### config.mk
export PLATFORM = ihp-sg13g2
export DESIGN_NAME = freq_sweep_scheduler
export DESIGN_NICKNAME = d
export VERILOG_FILES = /design/src/rtl/freq_sweep_scheduler_pkg.sv /design/src/rtl/sweep_watchdog.sv /design/src/rtl/freq_sweep_scheduler.sv
export SDC_FILE = /design/constraint.sdc
export NUM_CORES = 1
export LEC_CHECK = 0
export BUFFER_PORTS_ARGS = -buffer_cell sg13g2_buf_4
export CELL_PAD_IN_SITES_DETAIL_PLACEMENT = 0
export CELL_PAD_IN_SITES_GLOBAL_PLACEMENT = 2
export CORE_UTILIZATION = 40
export CTS_BUF_LIST = sg13g2_buf_4 sg13g2_buf_8
export DETAILED_ROUTE_END_ITERATION = 16
export GPL_ROUTABILITY_DRIVEN = 0
export PLACE_DENSITY_LB_ADDON = 0.1
export SKIP_CTS_REPAIR_TIMING = 1
export SYNTH_ARGS = -nofsm -noshare
export SYNTH_HDL_FRONTEND = slang
export SYNTH_HIERARCHICAL = 1
export SYNTH_SLANG_ARGS = --single-unit
export TNS_END_PERCENT = 30
### constraint.sdc
create_clock -name clk -period 2.39 [get_ports clk]
set_clock_uncertainty 0.15 [all_clocks]
set_input_delay 0.478 -clock clk [delete_from_list [all_inputs] [get_ports clk]]
set_output_delay 0.478 -clock clk [all_outputs]
set_load 0.02 [all_outputs]
### src/rtl/freq_sweep_scheduler_pkg.sv
// Shared definitions for the frequency sweep scheduler: state encoding,
// default sweep geometry and the watchdog limit.
package freq_sweep_scheduler_pkg;

  localparam int FREQ_NUM_DEF       = 257;
  localparam int FREQ_W_DEF         = 9;
  localparam int TIMEOUT_CYCLES_DEF = 4096;

  typedef enum logic [2:0] {
    ST_IDLE,
    ST_ISSUE,
    ST_WAIT_LOW,
    ST_WAIT_HIGH,
    ST_GAP,
    ST_FINISH,
    ST_ERROR
  } state_t;

  function automatic logic is_busy(input state_t s);
    return !((s == ST_IDLE) || (s == ST_ERROR));
  endfunction

endpackage

### src/rtl/sweep_watchdog.sv
// Per-phase watchdog: counts cycles since the last restart while enabled and
// flags expiry on the cycle the count reaches TIMEOUT_CYCLES-1.
module sweep_watchdog
  import freq_sweep_scheduler_pkg::*;
#(
  parameter int TIMEOUT_CYCLES = TIMEOUT_CYCLES_DEF
) (
  input  logic clk,
  input  logic rst,
  input  logic restart,
  input  logic enable,
  output logic expired
);

  localparam int CNT_W = (TIMEOUT_CYCLES > 1) ? $clog2(TIMEOUT_CYCLES) : 1;
  localparam logic [CNT_W-1:0] LIMIT =
    (TIMEOUT_CYCLES > 0) ? CNT_W'(TIMEOUT_CYCLES - 1) : '0;

  logic [CNT_W-1:0] cnt;

  // A zero limit disables the watchdog entirely.
  assign expired = (TIMEOUT_CYCLES != 0) && enable && (cnt == LIMIT);

  // NOTE: sequential state uses non-blocking assignments so every register
  // samples pre-edge values regardless of process evaluation order.
  always_ff @(posedge clk) begin
    if (rst || restart) begin
      cnt <= '0;
    end else if (enable && !expired) begin
      cnt <= cnt + 1'b1;
    end
  end

endmodule

### src/rtl/freq_sweep_scheduler.sv
// Steps the inverse datapath through FREQ_NUM frequency bins, one start pulse
// per bin, with a watchdog on each handshake phase and host abort/clear.
module freq_sweep_scheduler
  import freq_sweep_scheduler_pkg::*;
#(
  parameter int FREQ_NUM       = FREQ_NUM_DEF,
  parameter int FREQ_W         = FREQ_W_DEF,
  parameter int GAP_CYCLES     = 2,
  parameter int TIMEOUT_CYCLES = TIMEOUT_CYCLES_DEF
) (
  input  logic              clk,
  input  logic              rst,
  input  logic              sweep_go,
  input  logic              abort,
  input  logic              clr_err,
  input  logic              inv_done,
  input  logic              inv_all_freq_finish,
  output logic              inv_start,
  output logic [FREQ_W-1:0] freq_idx,
  output logic              busy,
  output logic              sweep_done,
  output logic              err_timeout,
  output logic              err_finish_mismatch
);

  localparam logic [FREQ_W-1:0] LAST_IDX = FREQ_W'(FREQ_NUM - 1);
  localparam int GAP_W = (GAP_CYCLES > 1) ? $clog2(GAP_CYCLES) : 1;
  // GAP_CYCLES of 0 or 1 both leave GAP after a single cycle.
  localparam logic [GAP_W-1:0] GAP_LAST =
    (GAP_CYCLES > 1) ? GAP_W'(GAP_CYCLES - 1) : '0;

  state_t           state, next_state;
  logic [GAP_W-1:0] gap_cnt;
  logic             wd_restart, wd_enable, wd_expired;
  logic             aborting;

  assign aborting   = abort && is_busy(state);
  assign wd_enable  = (state == ST_WAIT_LOW) || (state == ST_WAIT_HIGH);
  assign wd_restart = (next_state != state) &&
                      ((next_state == ST_WAIT_LOW) || (next_state == ST_WAIT_HIGH));

  sweep_watchdog #(
    .TIMEOUT_CYCLES(TIMEOUT_CYCLES)
  ) u_watchdog (
    .clk    (clk),
    .rst    (rst),
    .restart(wd_restart),
    .enable (wd_enable),
    .expired(wd_expired)
  );

  // NOTE: next_state gets its default before the case so no path through the
  // block leaves it unassigned, which would otherwise infer a latch.
  always_comb begin
    next_state = state;
    case (state)
      ST_IDLE:      if (sweep_go && !abort) next_state = ST_ISSUE;
      ST_ISSUE:     next_state = ST_WAIT_LOW;
      ST_WAIT_LOW: begin
        if (!inv_done)       next_state = ST_WAIT_HIGH;
        else if (wd_expired) next_state = ST_ERROR;
      end
      ST_WAIT_HIGH: begin
        if (inv_done)        next_state = (freq_idx == LAST_IDX) ? ST_FINISH : ST_GAP;
        else if (wd_expired) next_state = ST_ERROR;
      end
      ST_GAP:       if (gap_cnt == GAP_LAST) next_state = ST_ISSUE;
      ST_FINISH:    next_state = ST_IDLE;
      ST_ERROR:     if (clr_err) next_state = ST_IDLE;
      default:      next_state = ST_IDLE;
    endcase
    // Abort overrides every other transition, including watchdog expiry.
    if (aborting) next_state = ST_IDLE;
  end

  always_ff @(posedge clk) begin
    if (rst) begin
      state               <= ST_IDLE;
      gap_cnt             <= '0;
      freq_idx            <= '0;
      inv_start           <= 1'b0;
      busy                <= 1'b0;
      sweep_done          <= 1'b0;
      err_timeout         <= 1'b0;
      err_finish_mismatch <= 1'b0;
    end else begin
      state      <= next_state;
      busy       <= is_busy(next_state);
      inv_start  <= (state == ST_ISSUE) && !abort;
      sweep_done <= (state == ST_FINISH) && !abort;
      gap_cnt    <= ((state == ST_GAP) && (next_state == ST_GAP)) ? gap_cnt + 1'b1 : '0;

      // Every return to IDLE (finish, abort, error clear) rewinds the index.
      if (next_state == ST_IDLE) begin
        freq_idx <= '0;
      end else if ((state == ST_WAIT_HIGH) && (next_state == ST_GAP)) begin
        freq_idx <= freq_idx + 1'b1;
      end

      if (next_state == ST_ERROR) begin
        err_timeout <= 1'b1;
      end else if (state == ST_ERROR) begin
        err_timeout <= 1'b0;
      end

      if ((state == ST_IDLE) && (next_state == ST_ISSUE)) begin
        err_finish_mismatch <= 1'b0;
      end else if ((state == ST_FINISH) && !abort && !inv_all_freq_finish) begin
        err_finish_mismatch <= 1'b1;
      end
    end
  end

endmodule
Word-level counts from Yosys, hierarchy flattened
Cells that the tools add are included. W data, S select, Z words.

Equal/unequal tests: 14. Bitwise gates (word level): 1. Muxes and demuxes: 11. Add/sub/neg operators: 3. Reductions and logical operators: 27.

Operator list (count): $mux W3 (7); $pmux W3 S6 (1); $eq A3 B3 Y1 const B (5); $add A12 B1 Y12 const B (1); $eq A12 B12 Y1 const B (1); $eq A3 B2 Y1 const B (4); $logic_and A1 B1 Y1 (11); $add A9 B1 Y9 const B (1); $eq A9 B9 Y1 const B (1); $eq A3 B1 Y1 const B (2); $logic_not A3 Y1 (2); $reduce_or A2 Y1 (3); $logic_not A1 Y1 (5); $logic_or A1 B1 Y1 (5); $mux W1 (3); $ne A3 B3 Y1 (1); $reduce_bool A2 Y1 (1); $add A1 B1 Y1 const B (1); $not A1 Y1 (1).

Bits in registers: 30. Word-level logic and storage cells: 65. Output and inout bits: 14. Bits of input ports: 7.

Depth between registers and ports, before layout
Gate-level depths: netlist of the first run.

Depth after elaboration: 11. Mapped depth: 15. Depth with buffers taken out: 13.

Modules after synthesis
Netlist of the first run, hierarchy kept.

By module, submodules not included: freq_sweep_scheduler (instances 1, cells an instance 122, area an instance 1961.3 um^2, seq. area each 881.8 um^2); sweep_watchdog (instances 1, cells an instance 71, area an instance 1128.6 um^2, seq. area each 587.9 um^2).

Worst setup path after synthesis of the first run
No wires, ideal clock.

Path kind: register to register. Start point: reg state[2]. End point: reg u_watchdog.cnt[7]. Stages on the path, launching flop included: 16. Arrival time: 1.902 ns. Path slack: 0.220 ns. Clock period less this slack: 2.170 ns. Cells stage by stage: dfrbpq_1 buf_16 nand2b_2 inv_2 nand3_1 nor4_2 nor2b_1 a21oi_1 and2_1 a221oi_1 o21ai_1 and4_1 or2_1 buf_1 nor2_1 mux2_1.

Longest elaborated chain between the ends: 11. Elaborated cells between the ends (all ways): 27. Classes of those cells: eq/ne: 8; mux: 8; reduce/logical: 11.

Ends and longest elaborated chain: from (decl) (line freq_sweep_scheduler.sv:32) `state_t state, next_state;`; from (signal assigned) (line freq_sweep_scheduler.sv:87) `state <= next_state;`; $eq A3 B2 Y1 (line freq_sweep_scheduler.sv:38) `assign wd_enable = (state == ST_WAIT_LOW) || (state == ST_WAIT_HIGH);`; $logic_or A1 B1 Y1 (*) (line freq_sweep_scheduler.sv:38); net wd_enable (line freq_sweep_scheduler.sv:34) `logic wd_restart, wd_enable, wd_expired;`; $logic_and A1 B1 Y1 (*) (line sweep_watchdog.sv:22) `assign expired = (TIMEOUT_CYCLES != 0) && enable && (cnt == LIMIT);`; net wd_expired (line freq_sweep_scheduler.sv:34); $mux W3 (*) (line freq_sweep_scheduler.sv:61, freq_sweep_scheduler.sv:65); $mux W3 (on tied branches) (line freq_sweep_scheduler.sv:64, freq_sweep_scheduler.sv:60); $pmux W3 S6 (*) (line freq_sweep_scheduler.sv:56) `case (state)`; $mux W3 (*) (line freq_sweep_scheduler.sv:73) `if (aborting) next_state = ST_IDLE;`; $eq A3 B2 Y1 (line freq_sweep_scheduler.sv:40) `((next_state == ST_WAIT_LOW) || (next_state == ST_WAIT_HIGH));`; $logic_or A1 B1 Y1 (line freq_sweep_scheduler.sv:40); $logic_and A1 B1 Y1 (*) (line freq_sweep_scheduler.sv:39) `assign wd_restart = (next_state != state) &&`; net wd_restart (line freq_sweep_scheduler.sv:34); $logic_or A1 B1 Y1 (*) (line sweep_watchdog.sv:27) `if (rst || restart) begin`; to (signal assigned) (line sweep_watchdog.sv:30) `cnt <= cnt + 1'b1;`; to (decl) (line sweep_watchdog.sv:19) `logic [CNT_W-1:0] cnt;`.

The timed path passes the listed nets; every way through them passes the cells marked *. A chain may end at the register's enable or synchronous reset.

Worst setup path after layout of the first run
Start point: reg state[1]. End point: reg u_watchdog.cnt[9].

The elaborated chain is that of the path after synthesis.

==> impl_metrics.toml, run 1 <==
[run_status]
status = "finished clean"

[synth]
synth_warnings = 4
synthTopCellsByArea = "dfrbpq_1 48%, a21oi_1 5.9%, nor2_1 4.9%"
synth_compound_area_share_pct = 12.1
synth-simple-area-share_pct = 29.9
synthCells = 193
synth_xor_area_share_pct = 1.88
synth_comb_area_leader = "simple AND/OR/NAND/NOR gates"
synth-seq-area-share_pct = 47.6
synth_area_per_cell_um2 = 16.0
synth_area_um2 = 3090
synth_top_area_share_pct = 47.6
ys_seq_elements = 30
muxShareOfSynthArea_pct = 1.76
synth_cell_types = 36
synth_largest_area_cell = "dfrbpq_1"

[grt]
grt_pass1_wl_mm = 8.46
grt_usage_pct = 4.94
antenna_found_initial = 0
grt_max_degree = 9
grt_pass1_vias = 1496
grt_overflow_total = 0

[timing]
worstMarginPinSlew_ns = 0.290
setup_tns_ns = 0
hold_viol = 0
setup_ws_ns = 0.275
setup_viol = 0
fmax_ghz = 0.473
period_minus_slack_ns = 2.11
drv_fanout = 0
slew_headroom_pct = 88.4
slew_violations = 0
period_share_pct = 88.5
rsz0062_at_grt = "false"

[clock_tree]
htree_num_levels = 3
clock_path_buffers = 2
cts_tree = "done"
root_buffer = "buf_4"
cts.sinks = 30
numCtsBuffers = 9
clkTransAtPathRegs_ns = 0.04
clk-insertion-delay-late_ns = 0.22

[route]
routedWlPerCell_um = 19.9
drt-total-wl_mm = 5.06
vias = 1413
ant_nets = 0
wl_metal4_um = 42
vias_per_cell = 5.56
route.metal3.wl_mm = 2.31
dr.first_iter.drc_count = 61
dr.pass1.iters = 4
route.detailed.drc = 0
wl_metal2_mm = 2.71

[floorplan]
core_area_um2 = 7260
initial_utilization_pct = 42.5
die_w_um = 123
die_y_um = 123
nWellTaps = 0
ios = 21
num_rows = 22
dieArea_um2 = 15100

[placed_design]
placed_cell_area_um2 = 3520
portBuffers = 20
place_hpwl_mm = 3.93
pre_cts_slack_ns = 0.273
post-place-cells = 243

[layout]
antenna_cells = 0
multiInputGateArea_um2 = 1410
area_growth_pct = 18.4
ff_latch_area_um2 = 1470
fin_nets = 261
mostFrequentLayoutCells = "30 x dfrbpq_1, 30 x tiehi, 29 x buf_4"
n_fill_cell = 429
instances_no_fill = 254
final_util_pct = 50.4
final_area_um2 = 3660
drive_gt1_share_pct = 13.8

[critical_path]
required_ns = 2.31
path_max_fanout = 7
reg2reg_from = "state[1]"
path_class = "register to register"
crit_start = "state[1]"
endpoint_kind = "register"
arrival_ns = 2.03
critPathLaunchType = "register"

[min_path]
hp-class = "register to register"
worstHoldStart = "gap_cnt"

[power]
vdd_drop_max_mv = 2.25
powerDensity_nw_per_um2 = 268
power_leakage_nw = 239

[job]
max_cap_viol_count = 0
## layer usage
layer / global-route usage, % / share of wire, %
Metal5: 0 / 0
Metal4: 0 / 0.83
Metal3: 7.74 / 46
Metal2: 12.7 / 53
## power by group
part,internal (mW),switching (mW)
Combinational,0.0147,0.0242
Sequential,0.683,0.00198
Clock,0.140,0.118
Total,0.837,0.144
## sequential cells by signal (all words and copies together), names as in the netlist
| signal | flops |
|---|---|
| sweep_done | 1 |
| gap_cnt | 1 |
| state | 3 |
| err_finish_mismatch | 1 |
| inv_start | 1 |
| freq_idx | 9 |
| err_timeout | 1 |
| busy | 1 |
| u_watchdog/cnt | 12 |
## synthesized netlist by cell type
cell / number
a21o_1: 2
a21oi_1: 20
a221oi_1: 2
a22oi_1: 1
and2_1: 5
and3_1: 1
and4_1: 2
buf_1: 1
buf_16: 1
buf_2: 1
buf_4: 1
buf_8: 2
dfrbpq_1: 30
inv_1: 12
inv_2: 1
mux2_1: 3
nand2_1: 10
nand2b_1: 4
nand2b_2: 1
nand3_1: 7
nand3b_1: 2
nand4_1: 4
nor2_1: 21
nor2_2: 1
nor2b_1: 5
nor3_1: 10
nor3_2: 1
nor4_1: 4
nor4_2: 1
o21ai_1: 14
or2_1: 5
or2_2: 1
or3_1: 9
or4_1: 2
tiehi: 2
xnor2_1: 4
## worst paths after layout
| kind | end | slack [ns] | cells after the start |
|---|---|---|---|
| setup reg to reg | u_watchdog/cnt[9] | 0.28 | 13 |
| hold reg to reg | gap_cnt | 0.14 | 1 |
| hold / removal | gap_cnt | 0.14 | 1 |
| setup / recovery | u_watchdog/cnt[9] | 0.28 | 13 |
## kinds of logic (layout without fill, tap and decap cells)
kind of cell           Yosys count  count (layout)
flip-flops                      30              30
other                            2              30
AO/OA/AOI/OAI                   39              39
multiplexers                     3               3
XOR/XNOR                         4               4
buffers and inverters           19              52
AND/OR/NAND/NOR                 96              96
## metrics by stage
stage                     power [mW]  hold WS [ns]
after floorplan                0.718         0.102
after global placement         0.731         0.126
after detailed placement       0.730         0.135
after CTS                      0.992         0.145
after global routing            1.02         0.157
final                          0.981         0.137
## cell type report
class                           count  area share [%]
Multi-Input combinational cell    142            38.5
Tie cell                           30            5.95
Sequential cell                    30            40.2
Inverter                           13            1.98
Clock inverter                      2           0.297
Timing Repair Buffer               28            9.52
Clock buffer                        9            3.57
## worst max-delay path, cell delays in order (launching register included)
cell      delay (ns)
dfrbpq_1        0.22
nand2b_2        0.09
inv_2           0.04
nand3_1         0.11
nor4_2          0.23
nor2b_1         0.21
a21oi_1         0.09
and2_1          0.08
a221oi_1        0.14
o21ai_1         0.09
and4_1          0.10
or2_1           0.13
buf_1           0.14
a221oi_1        0.12
Note: power is estimated with default switching activity, not from simulation.
==> run 2: changes to the inputs <==
--- a/config.mk
+++ b/config.mk
@@ -13,6 +13,7 @@
 export DETAILED_ROUTE_END_ITERATION = 16
 export GPL_ROUTABILITY_DRIVEN = 0
 export PLACE_DENSITY_LB_ADDON = 0.1
+export RECOVER_POWER = 50
 export SKIP_CTS_REPAIR_TIMING = 1
 export SYNTH_ARGS = -nofsm -noshare
 export SYNTH_HDL_FRONTEND = slang
==> run 2 against run 1 <==
  * Fmax fell by 0.81%
  * Final area fell by 2.8%
  * Wire length rose by 0.51%
  * Critical path type unchanged
  * Via count fell by 0.35%
  * Highest routed layer unchanged
  * Largest power group unchanged
  * Sequential power barely moved
  * Critical path depth fell by 2
==> impl_metrics.toml, run 2 (same netlist as run 1, synthesis figures left out) <==
[clock_tree]
cts.sinks = 30
clock_path_buffers = 2
numCtsBuffers = 9
root_buffer = "buf_4"
clkTransAtPathRegs_ns = 0.04
cts_tree = "done"
clk-insertion-delay-late_ns = 0.22
htree_num_levels = 3

[critical_path]
worstPathBufferInverterCount = 2
path_class = "register to register"
max_stage_delay_ns = 0.25
crit_start = "state[1]"
worst-r2r-cell-count = 11
critPathLaunchType = "register"
path_max_fanout = 8
required_ns = 2.33
slowest_stage = "nand4_1"
arrival_ns = 2.08
crit_chain = "nand2b_2 -> inv_1 -> nand3_1 -> nor4_2 -> nor2b_1 -> nor2_1 -> nor3_2 -> nand4_1 -> buf_1 -> or3_1 -> a21oi_1"
crit_family = "simple AND/OR/NAND/NOR gates"
regToRegSetupSlack_ns = 0.26
reg2reg_from = "state[1]"
r2r_end = "freq_idx[5]"
endpoint_kind = "register"

[timing]
setup_ws_ns = 0.258
setup_tns_ns = 0
drv_fanout = 0
period_share_pct = 89.2
slew_violations = 0
fin_hold_ws_ns = 0.138
setup_viol = 0
fmax_ghz = 0.469
period_minus_slack_ns = 2.13
worstMarginPinSlew_ns = 0.290
slew_headroom_pct = 88.4
hold_viol = 0
rsz0062_at_grt = "false"

[floorplan]
ios = 21
nWellTaps = 0
initial_utilization_pct = 42.5
num_rows = 22
dieArea_um2 = 15100
die_y_um = 123
core_area_um2 = 7260
die_w_um = 123

[placed_design]
place_hpwl_mm = 3.93
pre_cts_slack_ns = 0.273
portBuffers = 20
placed_cell_area_um2 = 3520

[grt]
grt_usage_pct = 4.94
use_metal4_pct = 0
grt_util_metal3_pct = 7.74
grt_pass1_vias = 1496
grt_pass1_wl_mm = 8.46
grt_util_metal2_pct = 12.7
antenna_found_initial = 0
grt_overflow_total = 0
grt.busiest_layer = "Metal2"
grt_max_degree = 9

[layout]
regMostFlops = "u_watchdog/cnt"
final_area_um2 = 3560
largest_reg_flops = 12
mostFrequentLayoutCells = "30 x dfrbpq_1, 30 x tiehi, 22 x buf_1"
fin_nets = 261
area_growth_pct = 15.1
drive_gt1_share_pct = 7.87
largestRegisters = "u_watchdog/cnt: 12 flops, freq_idx: 9 flops, state: 3 flops"
antenna_cells = 0

[route]
route.detailed.drc = 0
dr.first_iter.drc_count = 59
routedWlPerCell_um = 20.0
vias_per_cell = 5.54
vias = 1408
drt-total-wl_mm = 5.09
ant_nets = 0
dr.pass1.iters = 4

[min_path]
hp-class = "register to register"
holdPathEnd = "gap_cnt"
hold_depth = 1
worstHoldStart = "gap_cnt"

[run_status]
status = "finished clean"

[job]
max_cap_viol_count = 0

[power]
powerDensity_nw_per_um2 = 276
vdd_drop_max_mv = 3.99
power_leakage_nw = 241
==> run 2: cell types whose count changed in the layout (fill, tap and decap cells not counted) <==
| cell | previous run | this run |
|---|---|---|
| buf_1 | 8 | 22 |
| inv_1 | 14 | 15 |
| inv_2 | 1 | 0 |
| buf_4 | 29 | 15 |
==> run 2: area by class of cell <==
cell class,count,area [um^2]
Fill cell,441,3710
Tie cell,30,218
Clock buffer,9,131
Inverter,13,70.8
Clock inverter,2,10.9
Multi-Input combinational cell,142,1410
Sequential cell,30,1470
Timing Repair Buffer,28,247
==> run 2: where the power goes <==
part / switching, mW / internal [mW]
logic: 0.0243 / 0.0138
registers: 0.00192 / 0.683
clock network: 0.117 / 0.140
==> run 2: worst max-delay path by stage <==
stage | slack [ns] | to | cells after the start
6_report | 0.26 | freq_idx[5] | 11
3_5_place_dp | 0.27 | u_watchdog/cnt[9] | 13
3_3_place_gp | 0.33 | u_watchdog/cnt[6] | 13
4_1_cts | 0.24 | u_watchdog/cnt[9] | 13
5_1_grt | 0.06 | freq_idx[4] | 11
2_1_floorplan | 0.22 | u_watchdog/cnt[7] | 15
==> run 2: stage by stage <==
step | total power [mW] | instances | utilization, %
2_1_floorplan | 0.718 | 221 | -
3_3_place_gp | 0.731 | 243 | 48.4
3_5_place_dp | 0.730 | 243 | 48.4
4_1_cts | 0.992 | 254 | 50.4
5_1_grt | 1.02 | 254 | 49.0
6_report | 0.980 | 254 | 49.0
==> run 2: routing by layer <==
metal	wire [um]	up-vias
Metal1	-	791
Metal2	2720	611
Metal3	2350	6
Metal4	18	0
Metal5	0	-
